### src/rtl/mem_pkg.sv
// mem_pkg: shared memory-bus types and constants for the responder and the memory controller.
package mem_pkg;
   typedef enum logic [1:0] {CLEAR, IDLE, WAIT, RESP} state_t;
   localparam logic MEM_RW_READ  = 1'b0;
   localparam logic MEM_RW_WRITE = 1'b1;
   localparam int ADDR_W = 16;
   localparam int DATA_W = 32;
endpackage

### src/rtl/mem_array.sv
// mem_array: DEPTH x DATA_W word storage with one synchronous write port and one combinational read port.
module mem_array
   import mem_pkg::*;
#(
   parameter int DEPTH = 16,
   parameter int AW    = 4
) (
   input  logic              clk,
   input  logic              we,
   input  logic [AW-1:0]     waddr,
   input  logic [DATA_W-1:0] wdata,
   input  logic [AW-1:0]     raddr,
   output logic [DATA_W-1:0] rdata
);
   logic [DATA_W-1:0] mem [DEPTH];
   always_ff @(posedge clk) if (we) mem[waddr] <= wdata;
   assign rdata = mem[raddr];
endmodule

### src/rtl/mem_responder.sv
// mem_responder: valid/ready memory-bus responder with programmable wait states and a held response.
// Define MEM_RESP_CLEAR_EN to zero the whole array in a CLEAR sweep after every reset release.
module mem_responder
   import mem_pkg::*;
#(
   parameter int DEPTH       = 16,
   parameter int WAIT_CYCLES = 1
) (
   input  logic              clk,
   input  logic              rst,
   input  logic              req_valid,
   output logic              req_ready,
   input  logic              req_rw,
   input  logic [ADDR_W-1:0] req_addr,
   input  logic [DATA_W-1:0] req_wdata,
   output logic              rsp_valid,
   input  logic              rsp_ready,
   output logic [DATA_W-1:0] rsp_rdata,
   output logic              rsp_err
);
   localparam int AW = DEPTH > 1 ? $clog2(DEPTH) : 1;
   state_t state;
   logic [3:0] cnt;
   logic op_rw;
   logic [ADDR_W-1:0] op_addr;
   logic [DATA_W-1:0] op_wdata;
   logic accept, enter_resp, cur_rw, cur_err, arr_we;
   logic [ADDR_W-1:0] cur_addr;
   logic [DATA_W-1:0] cur_wdata, arr_wdata, arr_rdata;
   logic [AW-1:0] arr_waddr;
   assign accept = req_valid && req_ready;
   // With zero wait states the access happens on the accept edge itself, so it must use the live request.
   assign cur_rw     = (state == IDLE) ? req_rw : op_rw;
   assign cur_addr   = (state == IDLE) ? req_addr : op_addr;
   assign cur_wdata  = (state == IDLE) ? req_wdata : op_wdata;
   assign cur_err    = 32'(cur_addr) >= 32'(DEPTH);
   assign enter_resp = (state == IDLE && accept && WAIT_CYCLES == 0) || (state == WAIT && cnt == 4'd0);
`ifdef MEM_RESP_CLEAR_EN
   localparam state_t START = CLEAR;
   logic [AW-1:0] clr_addr;
   assign arr_we    = (state == CLEAR) || (enter_resp && cur_rw == MEM_RW_WRITE && !cur_err);
   assign arr_waddr = (state == CLEAR) ? clr_addr : cur_addr[AW-1:0];
   assign arr_wdata = (state == CLEAR) ? '0 : cur_wdata;
   always_ff @(posedge clk or negedge rst)
      if (!rst) clr_addr <= '0;
      else if (state == CLEAR) clr_addr <= clr_addr + AW'(1);
`else
   localparam state_t START = IDLE;
   assign arr_we    = enter_resp && cur_rw == MEM_RW_WRITE && !cur_err;
   assign arr_waddr = cur_addr[AW-1:0];
   assign arr_wdata = cur_wdata;
`endif
   mem_array #(.DEPTH(DEPTH), .AW(AW)) u_array (
      .clk  (clk),
      .we   (arr_we),
      .waddr(arr_waddr),
      .wdata(arr_wdata),
      .raddr(cur_addr[AW-1:0]),
      .rdata(arr_rdata)
   );
   always_ff @(posedge clk or negedge rst) begin
      if (!rst) begin
         state     <= START;
         req_ready <= 1'b0;
         rsp_valid <= 1'b0;
         rsp_rdata <= '0;
         rsp_err   <= 1'b0;
         cnt       <= 4'd0;
         op_rw     <= MEM_RW_READ;
         op_addr   <= '0;
         op_wdata  <= '0;
      end else begin
         case (state)
`ifdef MEM_RESP_CLEAR_EN
            CLEAR: if (clr_addr == AW'(DEPTH - 1)) begin
               state     <= IDLE;
               req_ready <= 1'b1;
            end
`endif
            IDLE: begin
               req_ready <= !accept;
               if (accept) begin
                  op_rw    <= req_rw;
                  op_addr  <= req_addr;
                  op_wdata <= req_wdata;
                  cnt      <= WAIT_CYCLES > 0 ? 4'(WAIT_CYCLES - 1) : 4'd0;
                  state    <= WAIT_CYCLES > 0 ? WAIT : RESP;
               end
            end
            WAIT: begin
               cnt   <= cnt == 4'd0 ? cnt : cnt - 4'd1;
               state <= cnt == 4'd0 ? RESP : WAIT;
            end
            RESP: if (rsp_ready) begin
               state     <= IDLE;
               req_ready <= 1'b1;
               rsp_valid <= 1'b0;
               rsp_rdata <= '0;
               rsp_err   <= 1'b0;
            end
            default: state <= IDLE;
         endcase
         if (enter_resp) begin
            rsp_valid <= 1'b1;
            rsp_err   <= cur_err;
            rsp_rdata <= (!cur_err && cur_rw == MEM_RW_READ) ? arr_rdata : '0;
         end
      end
   end
endmodule
### config.mk
export PLATFORM = ihp-sg13g2
export DESIGN_NAME = mem_responder
export DESIGN_NICKNAME = d
export VERILOG_FILES = /design/src/rtl/mem_pkg.sv /design/src/rtl/mem_array.sv /design/src/rtl/mem_responder.sv
export SDC_FILE = /design/constraint.sdc
export NUM_CORES = 1
export LEC_CHECK = 0
export BUFFER_PORTS_ARGS = -buffer_cell sg13g2_buf_2
export CELL_PAD_IN_SITES_DETAIL_PLACEMENT = 2
export CELL_PAD_IN_SITES_GLOBAL_PLACEMENT = 2
export CORE_ASPECT_RATIO = 0.6
export CORE_MARGIN = 24
export CORE_UTILIZATION = 48
export DETAILED_ROUTE_END_ITERATION = 6
export GPL_ROUTABILITY_DRIVEN = 1
export PLACE_DENSITY_LB_ADDON = 0.3
export SLEW_MARGIN = 20
export SYNTH_ARGS = -nofsm -noshare
export SYNTH_HDL_FRONTEND = slang
export SYNTH_HIERARCHICAL = 1
export SYNTH_SLANG_ARGS = --single-unit
export TNS_END_PERCENT = 1
### constraint.sdc
create_clock -name clk -period 2.5 [get_ports clk]
set_clock_uncertainty 0.2 [all_clocks]
set_input_delay 0.25 -clock clk [delete_from_list [all_inputs] [get_ports clk]]
set_output_delay 0.25 -clock clk [all_outputs]
set_load 0.005 [all_outputs]
=== Yosys cells after proc, flatten, opt, wreduce, memory -nomap -nowiden ===
Memories as Yosys holds them, arrays and structs flattened.
Index checks and enable logic that the tools add are counted.

* $add $sub $neg: 1
* Order comparisons: 1
* Equal/unequal tests: 6
* Muxes and demuxes: 22
* Bitwise logic cells: 1
* Reduce and logical (&&, ||, !) cells: 17

{| class="wikitable"
|+ Operators by type and width
! operator !! count
|-
| $mux 32 || 5
|-
| $ge 16x5->1 const B || 1
|-
| $mux 16 || 1
|-
| $mux 1 || 9
|-
| $mux 4 || 2
|-
| $pmux 4 s2 || 1
|-
| $reduce_and 2->1 || 4
|-
| $reduce_bool 2->1 || 4
|-
| $ne 2x2->1 const B || 3
|-
| $pmux 2 s3 || 1
|-
| $logic_and 1x1->1 || 5
|-
| $eq 2x2->1 const B || 2
|-
| $logic_not 4->1 || 1
|-
| $mux 2 || 2
|-
| $sub 4x1->4 const B || 1
|-
| $reduce_and 3->1 || 1
|-
| $eq 2x1->1 const B || 1
|-
| $logic_not 1->1 || 2
|-
| $pmux 1 s2 || 1
|-
| $not 1->1 || 1
|}

* Register bits after elaboration: 90
* Bits in writable memories: 512
* Input port bits: 53
* Output and inout port bits: 35
* Memories kept: 1

{| class="wikitable"
|+ Memory list
! memory !! words !! width !! rd ports !! clocked after Yosys merged registers in !! write ports !! RTL line !! RTL
|-
| u_array.mem || 16 || 32 || 1 || 0 || 1 || mem_array.sv:15 || <nowiki>logic [DATA_W-1:0] mem [DEPTH];</nowiki>
|}

=== Depth between registers and ports, before layout ===
Gate-level depths: netlist of run 1.

* Depth after elaboration: 7
* Depth in mapped cells: 14

=== Hierarchy ===
Netlist of run 1, hierarchy kept.

{| class="wikitable"
|+ Modules (own cells, without submodules)
! module !! times used !! cells each !! area an instance (um2)
|-
| mem_array || 1 || 1,457 || 43,877.0
|-
| mem_responder || 1 || 352 || 7,647.7
|}

=== Worst setup path after synthesis of run 1 ===
No wires, ideal clock.

* Path type: input to register
* From: input req_addr[13]
* To: memory u_array.mem[2][10]
* Library setup time: 123 ps
* Data arrival time: 1,646 ps
* Path slack: 530 ps
* Stages: 13
* Path through: nor4_1 -> nand4_1 -> and2_1 -> buf_4 -> buf_8 -> nor3_2 -> buf_8 -> nand3b_1 -> buf_4 -> nor3_2 -> buf_8 -> buf_16 -> mux2_2

* Cells in the longest elaborated chain, start to end: 6

{| class="wikitable"
|+ Ends and longest elaborated chain
! element !! RTL line !! RTL
|-
| start: declaration || mem_responder.sv:14 || <nowiki>input logic [ADDR_W-1:0] req_addr,</nowiki>
|-
| $mux 16 || mem_responder.sv:34 || <nowiki>assign cur_addr = (state == IDLE) ? req_addr : op_addr;</nowiki>
|-
| $ge 16x5->1 || mem_responder.sv:36 || <nowiki>assign cur_err = 32'(cur_addr) >= 32'(DEPTH);</nowiki>
|-
| $logic_not 1->1 || mem_responder.sv:49 || <nowiki>assign arr_we = enter_resp && cur_rw == MEM_RW_WRITE && !cur_err;</nowiki>
|-
| $logic_and 1x1->1 || mem_responder.sv:49 ||
|-
| via arr_we || mem_responder.sv:27 || <nowiki>logic accept, enter_resp, cur_rw, cur_err, arr_we;</nowiki>
|-
| $mux 1 || mem_array.sv:16 || <nowiki>always_ff @(posedge clk) if (we) mem[waddr] <= wdata;</nowiki>
|-
| $mux 1 (not written as such) || mem_array.sv:16 ||
|-
| end: declaration || mem_array.sv:15 ||
|}

The timed path passes the listed nets, and every way through them passes these cells.

=== Worst setup path after layout of run 1 ===
* From: input req_addr[11]
* To: memory u_array.mem[6][9]

Same word-level chain as after synthesis.

==> flow_summary.yaml, run 1 <==
timing:
  timing.final.ws_setup_ns: -0.00955
  drv_slew: 0
  drv_fanout: 1
  rsz0062_at_grt: "true"
  tns_ns: -0.0110
  slew-limit-headroom: 0.804
  period_share: 1.00
  hold_viol: 0
  finalCriticalPeriod_ns: 2.51
  setup_viol: 2
  max_slew.worst_pin.slew_ns: 0.491
  max_freq_ghz: 0.398
yosys:
  synth.distinct_cells: 33
  synth_ff_type: "dfrbpq_1"
  synth_top_area_cell: "dfrbpq_1"
  synthCells: 1809
  syn_avg_cell_area_sq_um: 28.5
  synthDominantCellAreaShare: 0.572
  ys_seq_area_frac: 0.572
  ys.warnings.count: 4
  synthesis.area_sq_um: 51500
  ys_ff_latch: 602
  yosys-top-cells-area: "dfrbpq_1, mux2_1, mux4_1"
placed_design:
  io_buffers: 87
  gp_congestion: 0.495
  pre_cts_slack_ns: -0.0904
  dp_hpwl_mm: 85.8
  placedCellCount: 2515
worst_setup_path:
  rr_worst_depth: 11
  crit_path_end_kind: "flip-flop"
  reg2reg_to: "rsp_rdata[14]"
  reg2reg_from: "state[0]"
  crit_fanout: 5
  worstPathArrival_ns: 2.52
  critPathLaunchType: "input pin"
  worstPathRequired_ns: 2.51
  path_class: "input pin to flip-flop"
  r2r_slack_ns: 0.09
drt:
  wl_metal2_mm: 62.8
  drc: 0
  metal3_length_mm: 54.3
  dr.pass1.iters: 4
  vias_per_cell: 6.32
  wl_per_cell_um: 43.9
  final_antenna_net_count: 0
  top_layer_used: "Metal4"
  drt_iter0_drc: 727
  metal4_length_mm: 1.14
  vias: 17000
  wl_mm: 118
worst_hold_path:
  whs_endpoint: "rsp_rdata[20]"
  hp-class: "flip-flop to flip-flop"
  hold_depth: 2
  hold_start: "rsp_rdata[20]"
pwr:
  power.leakage_nw: 3180
  p_per_area_nw_per_um2: 486
  power.total_mw: 30.2
  peakVddDrop_uv: 8820
clock_network:
  cts_buffer_depth: 3
  cts-htree-levels: 4
  clk_latency_ns: 0.33
  root_buffer: "buf_16"
  clkTransAtPathRegs_ns: 0.03
  cts_tree: "done"
  clock_sinks: 602
  cts_inserted_buffers: 93
cells_and_area:
  mostFrequentLayoutCells: "dfrbpq_1, mux2_1, tiehi"
  num_antenna_cells: 0
  finalNonFillerCells: 2695
  area_growth_pct: 20.4
  fin_nets: 2745
  layout_commonest_cell: "dfrbpq_1"
  drive_gt1_frac: 0.150
global_routing:
  grt_pass1_wl_mm: 172
  grt_pass1_vias: 19800
  gr-total-overflow: 0
  grt_max_degree: 17
  antenna_found_initial: 0
  groute.usage.overall: 0.107
floorplanning:
  die_w_um: 471
  die_y_um: 302
  num_rows: 66
  dieArea_sq_um: 142000
  core_area_sq_um: 106000
  n_tap_cell: 0
  ioPinCount: 88
  initial_core_util: 0.488
run_status:
  status: "finished with violations"
  violations: "max-fanout violations, negative setup slack"
job:
  drv_cap: 0
==> power breakdown <==
part	switching [mW]	internal, mW	total [mW]
sequential	0.208	13.7	14.0
combinational	3.61	3.90	7.50
clock	3.01	5.69	8.71
total	6.83	23.3	30.2
==> what timing repair did <==
action	4_1_cts	5_1_grt
resized for setup	8	24
setup endpoints to repair	391	462
hold buffers	51	0
setup buffers	25	10
pin swaps	5	9
endpoints found under the hold margin	58	0
==> kinds of logic (layout without fill, tap and decap cells) <==
logic type	Yosys count	in the layout	synth area share
compound gates	107	107	0.0212
other cells	1	512	0.000141
simple gates	159	159	0.0289
buf+inv	215	590	0.0714
flops	602	602	0.572
mux	725	725	0.306
==> synthesized netlist by cell type, types with 22 or more instances <==
cell type  instances
a22oi_1           64
buf_1             79
buf_16            25
buf_2             22
buf_4             28
buf_8             57
dfrbpq_1         602
mux2_1           566
mux2_2            31
mux4_1           128
nand2_1           36
nand3_1           67
o21ai_1           39
==> layer usage <==
| metal | up-vias | global-route usage |
|---|---|---|
| Metal1 | 8545 | - |
| Metal2 | 8355 | 0.256 |
| Metal3 | 142 | 0.179 |
| Metal4 | 0 | 0.000238 |
| Metal5 | - | 0 |
==> registers in the layout, indices dropped and copies added (netlist names) <==
register	count
op_rw	1
rsp_valid	1
rsp_rdata	32
rsp_err	1
u_array/mem	512
req_ready	1
op_wdata	32
cnt	4
op_addr	16
state	2
==> layout make-up <==
class                           instances  area, sq um
Timing Repair Buffer                  488         5950
Fill cell                            5354        43500
Inverter                                4         21.8
Clock buffer                           98         4450
Multi-Input combinational cell        991        18400
Tie cell                              512         3720
Sequential cell                       602        29500
==> worst max-delay path: stages <==
cell	delay, ns
dlygate4sd3_1	0.36
buf_2	0.08
nor4_1	0.15
nand4_1	0.16
buf_2	0.12
and2_1	0.10
nor3_2	0.23
buf_4	0.18
nand3b_1	0.16
buf_2	0.14
nor2_2	0.15
buf_8	0.14
buf_2	0.09
mux2_1	0.18
==> stage by stage <==
step / utilization / hold slack (ns) / instance area (sq um)
3_3_place_gp: 0.534 / 0.0791 / 56300
2_1_floorplan: - / 0.0741 / 55200
6_report: 0.588 / 0.0886 / 62000
3_5_place_dp: 0.534 / 0.0824 / 56300
4_1_cts: 0.586 / 0.0211 / 61800
5_1_grt: 0.588 / 0.103 / 62000
==> how the worst max path moves through the flow <==
stage / startpoint / to / slack (ns)
5_1_grt: state[0] / rsp_err / -0.04
2_1_floorplan: req_addr[13] / u_array/mem[2][10] / 0.53
4_1_cts: state[0] / u_array/mem[3][5] / -0.03
3_3_place_gp: state[0] / u_array/mem[3][20] / -0.05
6_report: req_addr[11] / u_array/mem[6][9] / -0.01
3_5_place_dp: state[0] / u_array/mem[1][30] / -0.09
No activity file was read; power rests on OpenSTA's default activity.
==> inputs of run 2 (changes only) <==
CORE_ASPECT_RATIO = not set   (was 0.6)
CTS_BUF_LIST = sg13g2_buf_16   (was not set)
==> flow_summary.yaml, run 2 (synthesized netlist as in run 1, its figures left out) <==
cells_and_area:
  layout_commonest_cell: "dfrbpq_1"
  largest_reg_flops: 512
  final_area_sq_um: 60800
  fillers: 5528
  seqCellArea_sq_um: 29500
  reg_top3: "u_array/mem (512), op_wdata (32), rsp_rdata (32)"
  finalNonFillerCells: 2644
  multi_input_area_sq_um: 18400
  drive_gt1_frac: 0.140
  fin_nets: 2694
  area_growth_pct: 17.9
  largest_register: "u_array/mem"
  mostFrequentLayoutCells: "dfrbpq_1, mux2_1, tiehi"
  num_antenna_cells: 0
pwr:
  peakVddDrop_uv: 16100
  power.total_mw: 29.9
  power.leakage_nw: 3270
  p_per_area_nw_per_um2: 492
worst_setup_path:
  r2r_slack_ns: 0.10
  crit_fanout: 8
  rr_worst_depth: 10
  worstPathRequired_ns: 2.52
  path_class: "input pin to flip-flop"
  critPathLaunchType: "input pin"
  reg2reg_from: "state[1]"
  reg2reg_to: "u_array/mem[6][11]"
  crit_path_end_kind: "flip-flop"
  worstPathArrival_ns: 2.48
global_routing:
  grt_max_degree: 17
  grt_pass1_vias: 19300
  gr-total-overflow: 0
  groute.usage.overall: 0.104
  antenna_found_initial: 0
  grt_pass1_wl_mm: 166
timing:
  setup_viol: 0
  slew-limit-headroom: 0.824
  hold_viol: 0
  max_freq_ghz: 0.406
  drv_fanout: 1
  period_share: 0.984
  finalCriticalPeriod_ns: 2.46
  drv_slew: 0
  max_slew.worst_pin.slew_ns: 0.441
drt:
  final_antenna_net_count: 0
  vias: 16900
  drc: 0
  dr.pass1.iters: 4
  wl_metal2_mm: 64.7
  wl_mm: 113
  vias_per_cell: 6.39
  drt_iter0_drc: 710
  top_layer_used: "Metal4"
  wl_per_cell_um: 42.9
  metal4_length_mm: 1.39
  metal3_length_mm: 47.3
clock_network:
  cts_inserted_buffers: 93
  clkTransAtPathRegs_ns: 0.03
  cts_tree: "done"
  clock_sinks: 602
  root_buffer: "buf_16"
  cts-htree-levels: 4
  clk_latency_ns: 0.35
  cts_buffer_depth: 3
placed_design:
  gp_congestion: 0.478
  io_buffers: 87
  placedCellCount: 2494
  dp_hpwl_mm: 79.2
  place_area_sq_um: 55400
floorplanning:
  num_rows: 86
  dieArea_sq_um: 141000
  core_area_sq_um: 106000
  ioPinCount: 88
  initial_core_util: 0.484
  die_w_um: 376
  n_tap_cell: 0
  die_y_um: 376
worst_hold_path:
  whs_endpoint: "rsp_rdata[30]"
  hp-class: "flip-flop to flip-flop"
  hold_start: "rsp_rdata[30]"
  hold_depth: 2
run_status:
  status: "finished with violations"
  violations: "max-fanout violations"
job:
  drv_cap: 0
[run 2: how the worst max path moves through the flow]
| stage | start | to | slack [ns] | depth (start not counted) |
|---|---|---|---|---|
| 6_report | req_addr[10] | u_array/mem[6][11] | 0.04 | 12 |
| 5_1_grt | req_addr[8] | u_array/mem[2][14] | -0.003 | 13 |
| 3_5_place_dp | state[0] | u_array/mem[7][18] | 0.06 | 9 |
| 2_1_floorplan | req_addr[13] | u_array/mem[2][10] | 0.53 | 13 |
| 4_1_cts | state[0] | u_array/mem[6][11] | 0.004 | 9 |
| 3_3_place_gp | state[0] | u_array/mem[12][30] | 0.1 | 9 |
[run 2: metrics by stage]
| stage | setup TNS [ns] | hold WS, ns | utilization | worst slack (ns) |
|---|---|---|---|---|
| finish | 0 | 0.0939 | 0.571 | 0.0392 |
| CTS | 0 | 0.0422 | 0.571 | 0.00389 |
| detailed placement | 0 | 0.0867 | 0.521 | 0.0568 |
| global route | -0.00520 | 0.102 | 0.571 | -0.00318 |
| global placement | 0 | 0.0783 | 0.521 | 0.0993 |
| floorplan | 0 | 0.0741 | - | 0.530 |
[run 2: final cells by class]
| class | instances | area share |
|---|---|---|
| clock buffers | 98 | 0.0732 |
| flip-flops and latches | 602 | 0.485 |
| inverters | 4 | 0.000358 |
| tie cells | 512 | 0.0612 |
| multi-input cells | 991 | 0.302 |
| repair buffers | 437 | 0.0778 |
[run 2: power breakdown]
| part | switching, mW | internal (mW) |
|---|---|---|
| Combinational | 3.54 | 3.72 |
| Sequential | 0.189 | 13.7 |
| Clock | 3.01 | 5.69 |
[run 2: worst max-delay path, cell delays in order]
cell and delay [ns]:
dlygate4sd3_1 0.36, buf_2 0.09, nor4_1 0.22, nand4_1 0.19, and2_1 0.16, nor3_2 0.14, buf_8 0.11, nand3b_1 0.12
buf_1 0.16, nor2_2 0.23, buf_2 0.24, mux2_1 0.21
[run 2: layer usage]
metal	vias up	global-route usage
Metal1	8447	-
Metal2	8278	0.269
Metal3	173	0.156
Metal4	0	0.000415
Metal5	-	0
[run 2: repair_timing]
action                     in CTS  in global routing
hold buffers                   51                  0
setup buffers                   0                  1
setup endpoints to repair       0                247
hold endpoints to repair       56                  0
resized for setup               0                  2
